==> config.mk <==
export PLATFORM = ihp-sg13g2
export DESIGN_NAME = heat_cycle_controller
export DESIGN_NICKNAME = d
export VERILOG_FILES = /design/src/rtl/heat_cycle_controller.sv
export SDC_FILE = /design/constraint.sdc
export NUM_CORES = 1
export LEC_CHECK = 0
export BUFFER_PORTS_ARGS = -buffer_cell sg13g2_buf_4
export CAP_MARGIN = 20
export CORE_AREA = 24 24 89 92
export DETAILED_ROUTE_END_ITERATION = 10
export DIE_AREA = 0 0 113 116
export GPL_TIMING_DRIVEN = 0
export MAX_ROUTING_LAYER = Metal4
export PLACE_DENSITY = 0.72
export REMOVE_ABC_BUFFERS = 1
export SETUP_SLACK_MARGIN = 0.02
export SLEW_MARGIN = 0
export SYNTH_ARGS = -nofsm -noshare
export SYNTH_HDL_FRONTEND = slang
export SYNTH_SLANG_ARGS = --single-unit
==> constraint.sdc <==
create_clock -name clk -period 3.48 [get_ports clk]
set_input_delay 0.348 -clock clk [delete_from_list [all_inputs] [get_ports clk]]
set_output_delay 0.348 -clock clk [all_outputs]
set_load 0.01 [all_outputs]
==> src/rtl/heat_cycle_controller.sv <==
// Heating-phase sequencer between the wash-program FSM and the temperature unit.
// Define HEAT_STATS_EN to add the heat_cycles statistics output.
module heat_cycle_controller #(
    parameter int unsigned TIMEOUT_CYCLES = 64,
    parameter int unsigned SOAK_CYCLES    = 16,
    parameter int unsigned MAX_RETRY      = 2,
    parameter int unsigned CNT_W          = 8
) (
    input  logic        clk,
    input  logic        reset,
    input  logic        cycle_req,
    input  logic [1:0]  cycle_temp,
    input  logic        abort,
    input  logic        heat_ready,
    output logic        heat_start,
    output logic [3:0]  heat_target,
    output logic        busy,
    output logic        cycle_done,
    output logic        fault,
`ifdef HEAT_STATS_EN
    output logic [15:0] heat_cycles,
`endif
    output logic [2:0]  state_out
);

    typedef enum logic [2:0] {
        IDLE  = 3'd0,
        HEAT  = 3'd1,
        RETRY = 3'd2,
        SOAK  = 3'd3,
        DONE  = 3'd4,
        FAULT = 3'd5
    } state_t;

    localparam int unsigned RETRY_W = (MAX_RETRY > 0) ? $clog2(MAX_RETRY + 1) : 1;

    localparam logic [CNT_W-1:0]   HEAT_LAST  = CNT_W'(TIMEOUT_CYCLES - 1);
    localparam logic [CNT_W-1:0]   SOAK_LAST  = CNT_W'(SOAK_CYCLES - 1);
    localparam logic [CNT_W-1:0]   RETRY_LAST = CNT_W'(1);
    localparam logic [RETRY_W-1:0] RETRY_MAX  = RETRY_W'(MAX_RETRY);

    state_t             r_state;
    state_t             w_state_nxt;
    logic [CNT_W-1:0]   r_timer;
    logic [CNT_W-1:0]   w_timer_nxt;
    logic [RETRY_W-1:0] r_retry_cnt;
    logic [RETRY_W-1:0] w_retry_nxt;
    logic [1:0]         r_class;
    logic [1:0]         w_class_nxt;
    logic               w_accept;

    assign w_accept = (r_state == IDLE) && cycle_req && !abort;

    always_ff @(posedge clk or posedge reset) begin
        if (reset) begin
            r_state     <= IDLE;
            r_timer     <= '0;
            r_retry_cnt <= '0;
            r_class     <= '0;
        end else begin
            r_state     <= w_state_nxt;
            r_timer     <= w_timer_nxt;
            r_retry_cnt <= w_retry_nxt;
            r_class     <= w_class_nxt;
        end
    end

    // One shared timer serves HEAT, RETRY and SOAK; each entry clears it.
    always_comb begin
        w_state_nxt = r_state;
        w_timer_nxt = r_timer;
        w_retry_nxt = r_retry_cnt;
        w_class_nxt = r_class;
        if (abort) begin
            w_state_nxt = IDLE;
        end else begin
            case (r_state)
                IDLE: begin
                    if (cycle_req) begin
                        w_class_nxt = cycle_temp;
                        w_timer_nxt = '0;
                        w_retry_nxt = '0;
                        w_state_nxt = (cycle_temp == 2'd0) ? SOAK : HEAT;
                    end
                end
                HEAT: begin
                    if (heat_ready) begin
                        w_state_nxt = SOAK;
                        w_timer_nxt = '0;
                    end else if (r_timer == HEAT_LAST) begin
                        w_timer_nxt = '0;
                        if (r_retry_cnt < RETRY_MAX) begin
                            w_state_nxt = RETRY;
                            w_retry_nxt = r_retry_cnt + RETRY_W'(1);
                        end else begin
                            w_state_nxt = FAULT;
                        end
                    end else begin
                        w_timer_nxt = r_timer + CNT_W'(1);
                    end
                end
                RETRY: begin
                    if (r_timer == RETRY_LAST) begin
                        w_state_nxt = HEAT;
                        w_timer_nxt = '0;
                    end else begin
                        w_timer_nxt = r_timer + CNT_W'(1);
                    end
                end
                SOAK: begin
                    if (r_timer == SOAK_LAST) begin
                        w_state_nxt = DONE;
                        w_timer_nxt = '0;
                    end else begin
                        w_timer_nxt = r_timer + CNT_W'(1);
                    end
                end
                DONE:    w_state_nxt = IDLE;
                FAULT:   w_state_nxt = FAULT;
                default: w_state_nxt = IDLE;
            endcase
        end
    end

    assign heat_start  = (r_state == HEAT) || ((r_state == SOAK) && (r_class != 2'd0));
    assign heat_target = {r_class, 2'b00};
    assign busy        = (r_state != IDLE);
    assign cycle_done  = (r_state == DONE);
    assign fault       = (r_state == FAULT);
    assign state_out   = r_state;

`ifdef HEAT_STATS_EN
    logic [15:0] r_heat_cycles;

    always_ff @(posedge clk or posedge reset) begin
        if (reset) begin
            r_heat_cycles <= '0;
        end else if (w_accept) begin
            r_heat_cycles <= '0;
        end else if ((r_state == HEAT) && (r_heat_cycles != '1)) begin
            r_heat_cycles <= r_heat_cycles + 16'd1;
        end
    end

    assign heat_cycles = r_heat_cycles;
`endif

endmodule
## Word-level counts from Yosys, hierarchy flattened

Cells that the tools add are included.

- Output and inout port bits: 11
- Flip-flop bits (word level): 15
- Input bits: 7

- Bitwise operators: 1
- Muxes and demuxes: 20
- Magnitude comparators: 1
- Add/sub/neg operators: 2
- Equal/unequal tests: 16
- Reductions and logical operators: 12

Operator list:

| kind | count |
|---|---|
| 2-to-1 mux 8 bit | 5 |
| case mux 8 bit (4 select lines) | 1 |
| 2-to-1 mux 3 bit | 7 |
| case mux 3 bit (5 select lines) | 1 |
| 2-to-1 mux 2 bit | 5 |
| != test 3 bit, second input constant | 3 |
| adder 8 x 1 -> 8 bit, second input constant | 1 |
| == test 8 x 1 -> 1 bit, second input constant | 1 |
| == test 8 x 4 -> 1 bit, second input constant | 1 |
| == test 8 x 6 -> 1 bit, second input constant | 1 |
| != test 2 bit, second input constant | 4 |
| == test 3 x 2 -> 1 bit, second input constant | 2 |
| == test 3 bit, second input constant | 2 |
| AND reduction 3 bit | 2 |
| AND reduction 6 bit | 1 |
| != test 4 bit, second input constant | 1 |
| case mux 2 bit (2 select lines) | 1 |
| AND reduction 4 bit | 1 |
| nonzero test 2 bit | 2 |
| nonzero test 4 bit | 1 |
| == test 3 x 1 -> 1 bit, second input constant | 1 |
| zero test 3 bit | 1 |
| nonzero test 3 bit | 1 |
| adder 2 x 1 -> 2 bit, second input constant | 1 |
| other kinds (5) | 5 |

## Logic depth before layout (Yosys ltp)

Gate-level depths: netlist of the first run.

- Depth in word-level cells: 6
- Gate-level depth with buffers: 6

## Worst setup path after synthesis of the first run

Ideal clock, no wire load.

- Path type: flip-flop to flip-flop
- Start: reg r_timer[0]
- End: reg r_retry_cnt[0]
- Path buffers: 1
- Period minus slack after synthesis: 1118 ps
- Cell stages (with the launch flop): 7
- Required time: 3353 ps
- Setup slack: 2362 ps
- Data arrival time: 991 ps
- Cells stage by stage: dfrbpq_1 -> buf_16 -> and4_1 -> nand4_1 -> nor3_2 -> mux2_1 -> o21ai_1

- Cells in the longest elaborated chain, start to end: 3

RTL lines:

| element | RTL line | RTL |
|---|---|---|
| start, declared | 44 | `logic [CNT_W-1:0] r_timer;` |
| start signal, assigned | 62 | `r_timer <= w_timer_nxt;` |
| == test 8 x 6 -> 1 bit | 90 | `end else if (r_timer == HEAT_LAST) begin` |
| != test 2 bit (no line) | - |  |
| AND reduction 6 bit (no line) | - |  |
| end signal, assigned | 63 | `r_retry_cnt <= w_retry_nxt;` |
| end, declared | 46 | `logic [RETRY_W-1:0] r_retry_cnt;` |

Every way passes these cells.
A chain may end at the register's enable or synchronous reset.

## Worst setup path after layout of the first run

- Start: reg r_state[0], in the netlist state_out[0]
- End: reg r_timer[7]

- Cells in the longest elaborated chain, start to end: 3

RTL lines:

| element | RTL line | RTL |
|---|---|---|
| start, declared | 42 | `state_t r_state;` |
| start signal, assigned | 61 | `r_state <= w_state_nxt;` |
| == test 3 x 1 -> 1 bit, or another cell as far along | 77 | `case (r_state)` |
| nonzero test 4 bit (no line) or != test 2 bit (tied branches) | - |  |
| AND reduction 3 bit (no line) | - |  |

Parallel ways exist; a longest one is shown, timed or not.

==> results of run 1 <==
## worst max-delay path, stage by stage, from the launching register on
cell      delay [ns]
dfrbpq_1        0.21
buf_1           0.17
buf_1           0.20
nor3_1          0.09
nor3_2          0.12
buf_1           0.19
nand4_1         0.16
xor2_1          0.13
nor2_1          0.06
## worst min path at each step
stage	from	endpoint	slack, ns	depth (start not counted)
final	r_retry_cnt[0]	r_retry_cnt[0]	0.29	2
after global routing	abort	state_out[1]	0.29	2
after floorplan	r_retry_cnt[0]	r_retry_cnt[0]	0.26	2
after CTS	r_retry_cnt[0]	r_retry_cnt[0]	0.29	2
after global placement	r_retry_cnt[0]	r_retry_cnt[0]	0.27	2
after detailed placement	r_retry_cnt[0]	r_retry_cnt[0]	0.28	2
## layout make-up
class                   count  area [sq um]
fillers                   259          2150
multi-input cells          84           878
flip-flops and latches     15           735
repair buffers             24           283
inverters                   9          49.0
clock buffers               5          45.4
tie cells                   2          14.5
clock inverters             1          5.44
## power breakdown
group / total [mW] / switching (mW) / internal (mW)
combinational: 0.169 / 0.0887 / 0.0800
sequential: 0.299 / 0.0182 / 0.281
clock: 0.0682 / 0.0389 / 0.0292
## cell families (layout without fill, tap and decap cells)
| logic type | Yosys count | count (layout) | share of synthesized area |
|---|---|---|---|
| xor gates and xnor gates | 6 | 6 | 0.0494 |
| buffers and inverters | 16 | 39 | 0.0803 |
| muxes | 4 | 4 | 0.0412 |
| DFF | 15 | 15 | 0.417 |
| AOI/OAI and AO/OA | 15 | 15 | 0.0854 |
| and+or+nand+nor | 59 | 59 | 0.322 |
| other | 1 | 2 | 0.00412 |
## registers in the layout, indices dropped and copies added (netlist names)
register	flops
r_class	2
r_retry_cnt	2
r_timer	8
state_out	3
## per-layer routing
layer / up-vias / wire, um / track usage
Metal5: - / 0 / -
Metal4: 0 / 106 / 0.00141
Metal3: 18 / 1570 / 0.0613
Metal2: 393 / 1540 / 0.0921
Metal1: 459 / - / -
## through the flow
step           power [mW]  std cells
2_1_floorplan       0.401        110
3_3_place_gp        0.458        125
3_5_place_dp        0.472        134
4_1_cts             0.540        140
5_1_grt             0.571        140
6_report            0.536        140
## cells in the final DEF (no fill, tap or decap), types with 2 or more instances in the layout
cell type	instances
a21oi_1	4
a22oi_1	3
and2_1	4
and3_1	2
buf_1	9
buf_2	5
buf_4	15
dfrbpq_1	15
inv_1	10
mux2_1	4
nand2_1	6
nand2b_1	2
nand3_1	6
nand3b_1	2
nand4_1	5
nor2_1	12
nor2b_1	3
nor3_1	9
nor3_2	2
nor4_1	2
o21ai_1	6
tielo	2
xor2_1	5
==> flow_summary.ini, run 1 <==
[run_status]
run_status = finished, final reports clean

[sta]
drv_fanout = 0
finalMaxSlewViolations = 0
finClkSkew_ns = 0.00253
fin_crit_ns = 1.44
hold_ws_ns = 0.286
tns_ns = 0
timing.final.crit_share = 0.415
tightest_slew_ns = 0.261
hold_violations = 0
rsz0062_at_grt = false
max_freq_mhz = 692
setup_viol = 0
maxSlewHeadroom = 0.896
layout_setup_ws_ns = 2.04

[power_and_ir_drop]
ir_drop_uv = 1580
powerDensity_nw_per_um2 = 267
p_leak_nw = 142

[floorplanning]
fp.dieH_um = 116
dieArea_sq_um = 13100
io_pins = 18
initial_core_util = 0.423
core_area_sq_um = 4160
num_rows = 17
fp.dieW_um = 113
nWellTaps = 0

[detailed_routing]
detail-route-antenna-nets = 0
vias = 870
routed_wl_um = 3220
first_iter_violations = 66
firstDrtPassIters = 4
drcViolationCount = 0
drt-wirelength-per-cell_um = 23.0
via_per_inst = 6.21

[synthesis]
synth_top_cell_area_share = 0.417
synth-seq-cells = 15
synth.area.top_cells = dfrbpq_1 42%, nor2_1 4.9%, nor3_1 4.6%, mux2_1 4.1%, xor2_1 4.1%
yosysTopAreaCell = dfrbpq_1
ys_dominant_reg_cell = dfrbpq_1
yosysMostFrequentCell = dfrbpq_1
yosysWarnings = 1
synth_cell_types = 30
syn-cell-area_sq_um = 1760
ys_top_cells_by_count = 15 x dfrbpq_1, 12 x nor2_1, 9 x inv_1, 9 x nor3_1
synth_seq_area_share = 0.417
syn-instance-count = 116
synth_area_per_cell_sq_um = 15.2

[cells_and_area]
drive_above_1_share = 0.171
diodes = 0
stdcell_area_sq_um = 2010
syn2layout_area_growth_pct = 14.1
layout.nets = 148
utilization = 0.483

[setup_path]
worst-r2r-cell-count = 8
r2r_end = r_timer[7]
crit_end = r_timer[7]
timing.rr.start = state_out[0]
critPathLaunch = state_out[0]
crit_type = reg -> reg
endpoint_kind = flop
startpoint_type = flop
cp.required_ns = 3.55
cp_max_fo = 8
crit_arrival_ns = 1.51
ff2ff_setup_slack_ns = 2.04

[global_routing]
grt_pass1_vias = 917
antenna_found_initial = 0
grt_usage = 0.0524
overflow = 0
grt_max_degree = 9
grt_first_pass_wirelength_um = 5540

[flow_run]
maxCapViolCount = 0

[worst_hold_path]
hold_class = reg -> reg

[cts]
cts_hold_buf = 0
clockBufferDepth = 2
numClockSinks = 15
cts.clk_slew.worst_paths_ns = 0.05
cts_root_buf = buf_2
clkLatencyLatePin_ns = 0.19
cts-resized-gates = 0
cts_tree = built
cts_made_buffers = 5
htreeDepth = 2
cts_setup_buffers = 0

[placement]
portBuffers = 15
dpl_cell_area_sq_um = 1960
pre_cts_slack_ns = 2.05
dp_hpwl_um = 2560
gp_congestion = 0.700
(Power assumes the default switching activity.)
==> run 2: changes to the inputs <==
--- a/config.mk
+++ b/config.mk
@@ -5,14 +5,15 @@
 export SDC_FILE = /design/constraint.sdc
 export NUM_CORES = 1
 export LEC_CHECK = 0
+export ABC_AREA = 1
 export BUFFER_PORTS_ARGS = -buffer_cell sg13g2_buf_4
 export CAP_MARGIN = 20
-export CORE_AREA = 24 24 89 92
+export CORE_AREA = 24 24 87 90
 export DETAILED_ROUTE_END_ITERATION = 10
-export DIE_AREA = 0 0 113 116
+export DIE_AREA = 0 0 111 114
 export GPL_TIMING_DRIVEN = 0
 export MAX_ROUTING_LAYER = Metal4
-export PLACE_DENSITY = 0.72
+export PLACE_DENSITY = 0.76
 export REMOVE_ABC_BUFFERS = 1
 export SETUP_SLACK_MARGIN = 0.02
 export SLEW_MARGIN = 0
==> constraint.sdc (replaced) <==
create_clock -name clk -period 1.2 [get_ports clk]
set_input_delay 0.12 -clock clk [delete_from_list [all_inputs] [get_ports clk]]
set_output_delay 0.12 -clock clk [all_outputs]
set_load 0.01 [all_outputs]
==> run 2 against run 1 <==
Compared with the run above: worst hold slack worse by 0.20 ns; critical endpoint is now state_out[1]; maximum frequency up 38%; global-route usage about the same; clock skew up 0.0033 ns; sequential power rose to 3.2 times the previous value; setup slack worse by 1.9 ns; cell count up 5.0%.
==> flow_summary.ini, run 2 <==
[run_status]
run_status = finished, final reports clean

[cts]
cts_tree = built
cts_root_buf = buf_2
clkLatencyLatePin_ns = 0.18
cts_hold_buf = 0
numClockSinks = 15
htreeDepth = 2
clockBufferDepth = 2
cts_made_buffers = 5
cts.clk_slew.worst_paths_ns = 0.04

[power_and_ir_drop]
p_leak_nw = 123
p_comb_frac = 0.361
p_int_mw = 1.26
ir_drop_uv = 5760
p_sw_frac = 0.298
powerDensity_nw_per_um2 = 911
p_clk_frac = 0.107
p_switching_mw = 0.537
seq_power_share = 0.532

[detailed_routing]
drt-wirelength-per-cell_um = 20.9
routed_wl_um = 3070
vias = 833
via_per_inst = 5.67
detail-route-antenna-nets = 0
firstDrtPassIters = 4
drcViolationCount = 0
first_iter_violations = 62

[placement]
portBuffers = 15
post-place-cells = 138
gp_congestion = 0.585
dp_hpwl_um = 2530

[synthesis]
synth_area_per_cell_sq_um = 13.7
synth_seq_area_share = 0.436
yosysMostFrequentCell = nor2_1
syn-cell-area_sq_um = 1680
synth_cell_types = 24
ys_dominant_reg_cell = dfrbpq_1
synth_top_cell_area_share = 0.436
yosysWarnings = 1
synth.area.top_cells = dfrbpq_1 44%, nor2_1 11%, nor3_1 5.9%, nand2_1 4.7%, a21oi_1 3.8%
syn-instance-count = 123
ys_top_cells_by_count = 25 x nor2_1, 15 x dfrbpq_1, 11 x nand2_1, 11 x nor3_1, 9 x inv_1
yosysTopAreaCell = dfrbpq_1
synth-seq-cells = 15

[flow_run]
maxCapViolCount = 0

[sta]
setup_viol = 0
hold_violations = 0
finClkSkew_ns = 0.00584
drv_fanout = 0
tns_ns = 0
maxSlewHeadroom = 0.910
timing.final.crit_share = 0.874
tightest_slew_ns = 0.226
rsz0062_at_grt = false
max_freq_mhz = 953
fin_crit_ns = 1.05
finalMaxSlewViolations = 0

[global_routing]
overflow = 0
antenna_found_initial = 0
grt_first_pass_wirelength_um = 5150
grt_pass1_vias = 884
grt_max_degree = 9
grt_usage = 0.0522

[cells_and_area]
final_common_cell = nor2_1
diodes = 0
drive_above_1_share = 0.252
largest_reg_flops = 8
layoutNonFillerInstCount = 147
layout.nets = 155
final_cell_mix = 25 x nor2_1, 15 x buf_4, 13 x dfrbpq_1
syn2layout_area_growth_pct = 17.5
top_register = r_timer

[setup_path]
startpoint_type = flop
crit_type = reg -> reg
cp_max_fo = 5
cp.required_ns = 1.26
endpoint_kind = flop
crit_arrival_ns = 1.11

[floorplanning]
nWellTaps = 0
core_area_sq_um = 3800
num_rows = 16
io_pins = 18
dieArea_sq_um = 12700
fp.dieH_um = 114
fp.dieW_um = 111
initial_core_util = 0.443

[worst_hold_path]
hold_class = in -> reg
run 2: layer usage:
metal,global-route usage,wire length (um)
Metal4,0,33
Metal3,0.0537,1230
Metal5,-,0
Metal2,0.102,1810
run 2: final timing paths:
path | cells after the start | endpoint | slack (ns) | startpoint
worst max-delay path | 7 | state_out[1] | 0.15 | r_timer[2]
worst min-delay path | 2 | state_out[2] | 0.08 | abort
worst max register to register | 7 | state_out[1] | 0.15 | r_timer[2]
worst min register to register | 2 | r_retry_cnt[0] | 0.31 | r_retry_cnt[0]
max in group asynchronous | 4 | state_out[1] | 0.54 | reset
min in group asynchronous | 3 | r_timer[6] | 0.36 | reset
run 2: metrics by stage:
stage / hold slack [ns] / power, mW / cell area (sq um) / utilization / worst slack (ns)
after floorplan: 0.179 / 1.34 / 1660 / - / 0.197
after global placement: 0.267 / 1.56 / 1880 / 0.494 / 0.0489
after detailed placement: 0.274 / 1.59 / 1890 / 0.498 / 0.0261
after CTS: 0.0782 / 1.80 / 1970 / 0.517 / 0.0574
after global routing: 0.0572 / 1.93 / 1980 / 0.520 / 0.0221
final: 0.0848 / 1.80 / 1980 / 0.520 / 0.151
run 2: area by class of cell:
class	instances	area, sq um
repair buffers	20	254
clock inverters	1	5.44
multi-input cells	91	842
fillers	229	1830
inverters	13	78.0
flip-flops and latches	15	738
tie cells	2	14.5
clock buffers	5	45.4
run 2: power by group through the flow:
| stage | clock network (mW) | logic (mW) | registers [mW] |
|---|---|---|---|
| 2_1_floorplan | 0 | 0.393 | 0.950 |
| 3_3_place_gp | 0 | 0.609 | 0.955 |
| 3_5_place_dp | 0 | 0.630 | 0.965 |
| 4_1_cts | 0.196 | 0.652 | 0.956 |
| 5_1_grt | 0.224 | 0.727 | 0.976 |
| 6_report | 0.193 | 0.651 | 0.958 |
run 2: cell families (layout without fill, tap and decap cells):
family                 after synthesis  count (layout)  share of synthesized area
other                                1               2                    0.00431
and+or+nand+nor                     77              77                      0.409
DFF                                 15              15                      0.436
buffers and inverters               16              39                     0.0636
muxes                                2               2                     0.0216
AOI/OAI and AO/OA                   12              12                     0.0647
run 2: what timing repair did:
item | 4_1_cts | 5_1_grt
cloned | 0 | 0
pin swaps | 1 | 1
gates resized for setup | 0 | 3
setup buffers | 3 | 0
setup endpoints to repair | 3 | 8
run 2: critical path, cell delays in order (launching register included):
cell	delay (ns)
dfrbpq_1	0.23
nand2_1	0.08
nor2_2	0.10
inv_2	0.05
o21ai_1	0.20
nand3_1	0.15
nand2_1	0.05
nor2b_1	0.09
==> run 3: changes to the inputs <==
--- a/config.mk
+++ b/config.mk
@@ -8,9 +8,9 @@
 export ABC_AREA = 1
 export BUFFER_PORTS_ARGS = -buffer_cell sg13g2_buf_4
 export CAP_MARGIN = 20
-export CORE_AREA = 24 24 87 90
+export CORE_AREA = 22 22 85 88
 export DETAILED_ROUTE_END_ITERATION = 10
-export DIE_AREA = 0 0 111 114
+export DIE_AREA = 0 0 107 110
 export GPL_TIMING_DRIVEN = 0
 export MAX_ROUTING_LAYER = Metal4
 export PLACE_DENSITY = 0.76
==> run 3 against run 2 <==
Compared with the run above: worst hold slack worse by 0.0061 ns; cell count unchanged; global-route usage is 0.55 points higher; critical path depth did not move; clock power down 2%; final area rose by 0.18%; via count up 1.4%; core utilization down 3.0 points; first-iteration DRC count down 1.6%; wire length fell by 0.59%; non-clock buffer count unchanged; count of clock-buffer cells in the layout unchanged; critical endpoint unchanged.
==> flow_summary.ini, run 3 (synthesized netlist as in run 2, its figures left out) <==
[sta]
layout_setup_ws_ns = 0.152
finClkSkew_ns = 0.00287
max_freq_mhz = 954
tightest_slew_ns = 0.226
setup_viol = 0
finalMaxSlewViolations = 0
maxSlewHeadroom = 0.910
drv_fanout = 0
hold_violations = 0
tns_ns = 0
timing.final.crit_share = 0.874
fin_crit_ns = 1.05
rsz0062_at_grt = true

[floorplanning]
nWellTaps = 0
initial_core_util = 0.417
core_area_sq_um = 4040
io_pins = 18
fp.dieW_um = 107
num_rows = 17
fp.dieH_um = 110
dieArea_sq_um = 11800

[setup_path]
startpoint_type = flop
worst-r2r-cell-count = 7
ff2ff_setup_slack_ns = 0.15
endpoint_kind = flop
timing.rr.start = r_timer[2]
crit_type = reg -> reg
crit_arrival_ns = 1.11
cp_max_fo = 5
cp.required_ns = 1.26
r2r_end = state_out[1]

[global_routing]
grt_pass1_vias = 864
grt_first_pass_wirelength_um = 5180
grt_usage = 0.0576
overflow = 0
antenna_found_initial = 0
grt_max_degree = 9

[cts]
clockBufferDepth = 2
cts_made_buffers = 5
cts.clk_slew.worst_paths_ns = 0.04
clkLatencyLatePin_ns = 0.18
cts_root_buf = buf_2
numClockSinks = 15
cts_hold_buf = 0
htreeDepth = 2
cts_tree = built

[cells_and_area]
layout.nets = 155
drive_above_1_share = 0.265
final_cell_mix = 25 x nor2_1, 15 x buf_4, 12 x dfrbpq_1
diodes = 0
utilization = 0.490
largest_reg_flops = 8
syn2layout_area_growth_pct = 17.7
fillers = 245
final_common_cell = nor2_1
top_register = r_timer

[worst_hold_path]
worstHoldEndpoint = state_out[2]
holdPathStages = 2
worstHoldStart = abort
hold_class = in -> reg

[placement]
gp_congestion = 0.578
portBuffers = 15
dp_hpwl_um = 2410
pre_cts_slack_ns = 0.0315

[detailed_routing]
firstDrtPassIters = 4
drt-wirelength-per-cell_um = 20.8
via_per_inst = 5.75
first_iter_violations = 61
vias = 845
detail-route-antenna-nets = 0
drcViolationCount = 0
routed_wl_um = 3050

[flow_run]
maxCapViolCount = 0

[power_and_ir_drop]
ir_drop_uv = 7080
p_leak_nw = 138
powerDensity_nw_per_um2 = 908

[run_status]
run_status = finished, final reports clean
## run 3: changes by cell type in the layout (fill, tap and decap cells not counted)
cell / delta
dfrbpq_2: +1
buf_2: +1
dfrbpq_1: -1
buf_1: -1
## run 3: final cells by class
type / instances / area [sq um] / share of cell area
tie: 2 / 14.5 / 0.00733
multi-input combinational: 91 / 842 / 0.425
clock buffer: 5 / 45.4 / 0.0229
clock inverter: 1 / 5.44 / 0.00275
timing repair buffer: 20 / 256 / 0.129
inverter: 13 / 78.0 / 0.0394
sequential: 15 / 740 / 0.374
## run 3: worst max path at each step
stage	start	to	slack [ns]	cells after the start
2_1_floorplan	state_out[1]	state_out[1]	0.20	7
3_3_place_gp	state_out[1]	r_timer[5]	0.05	7
3_5_place_dp	state_out[1]	r_timer[6]	0.03	6
4_1_cts	state_out[0]	heat_start	0.04	5
5_1_grt	state_out[1]	state_out[1]	0.01	9
6_report	r_timer[2]	state_out[1]	0.15	7
## run 3: worst max-delay path, stage by stage, from the launching register on
cell and delay [ns]:
dfrbpq_1 0.22, nand2_1 0.08, nor2_2 0.10, inv_2 0.05
o21ai_1 0.20, nand3_1 0.15, nand2_1 0.05, nor2b_1 0.09
## run 3: what timing repair did
action / CTS / global route
resized for setup: 0 / 4
setup endpoints to repair: 2 / 11
pin swaps: 1 / 2
setup buffers: 3 / 0
## run 3: routing by layer
layer | global-route usage | vias up | routed length [um]
Metal5 | - | - | 0
Metal3 | 0.0592 | 18 | 1190
Metal2 | 0.113 | 370 | 1780
Metal4 | 0 | 0 | 78
Metal1 | - | 457 | -
## run 3: per-stage QoR
step	power [mW]	instance area [sq um]	instances	hold WS, ns
final	1.80	1980	147	0.0788
after global routing	1.93	1980	147	0.0508
after CTS	1.80	1970	147	0.0693
after detailed placement	1.59	1890	138	0.266
after global placement	1.56	1880	136	0.266
after floorplan	1.34	1660	121	0.179
## run 3: where the power goes
group          switching [mW]  total, mW  internal [mW]
sequential             0.0944      0.962          0.868
combinational           0.331      0.648          0.317
clock                   0.105      0.189         0.0845
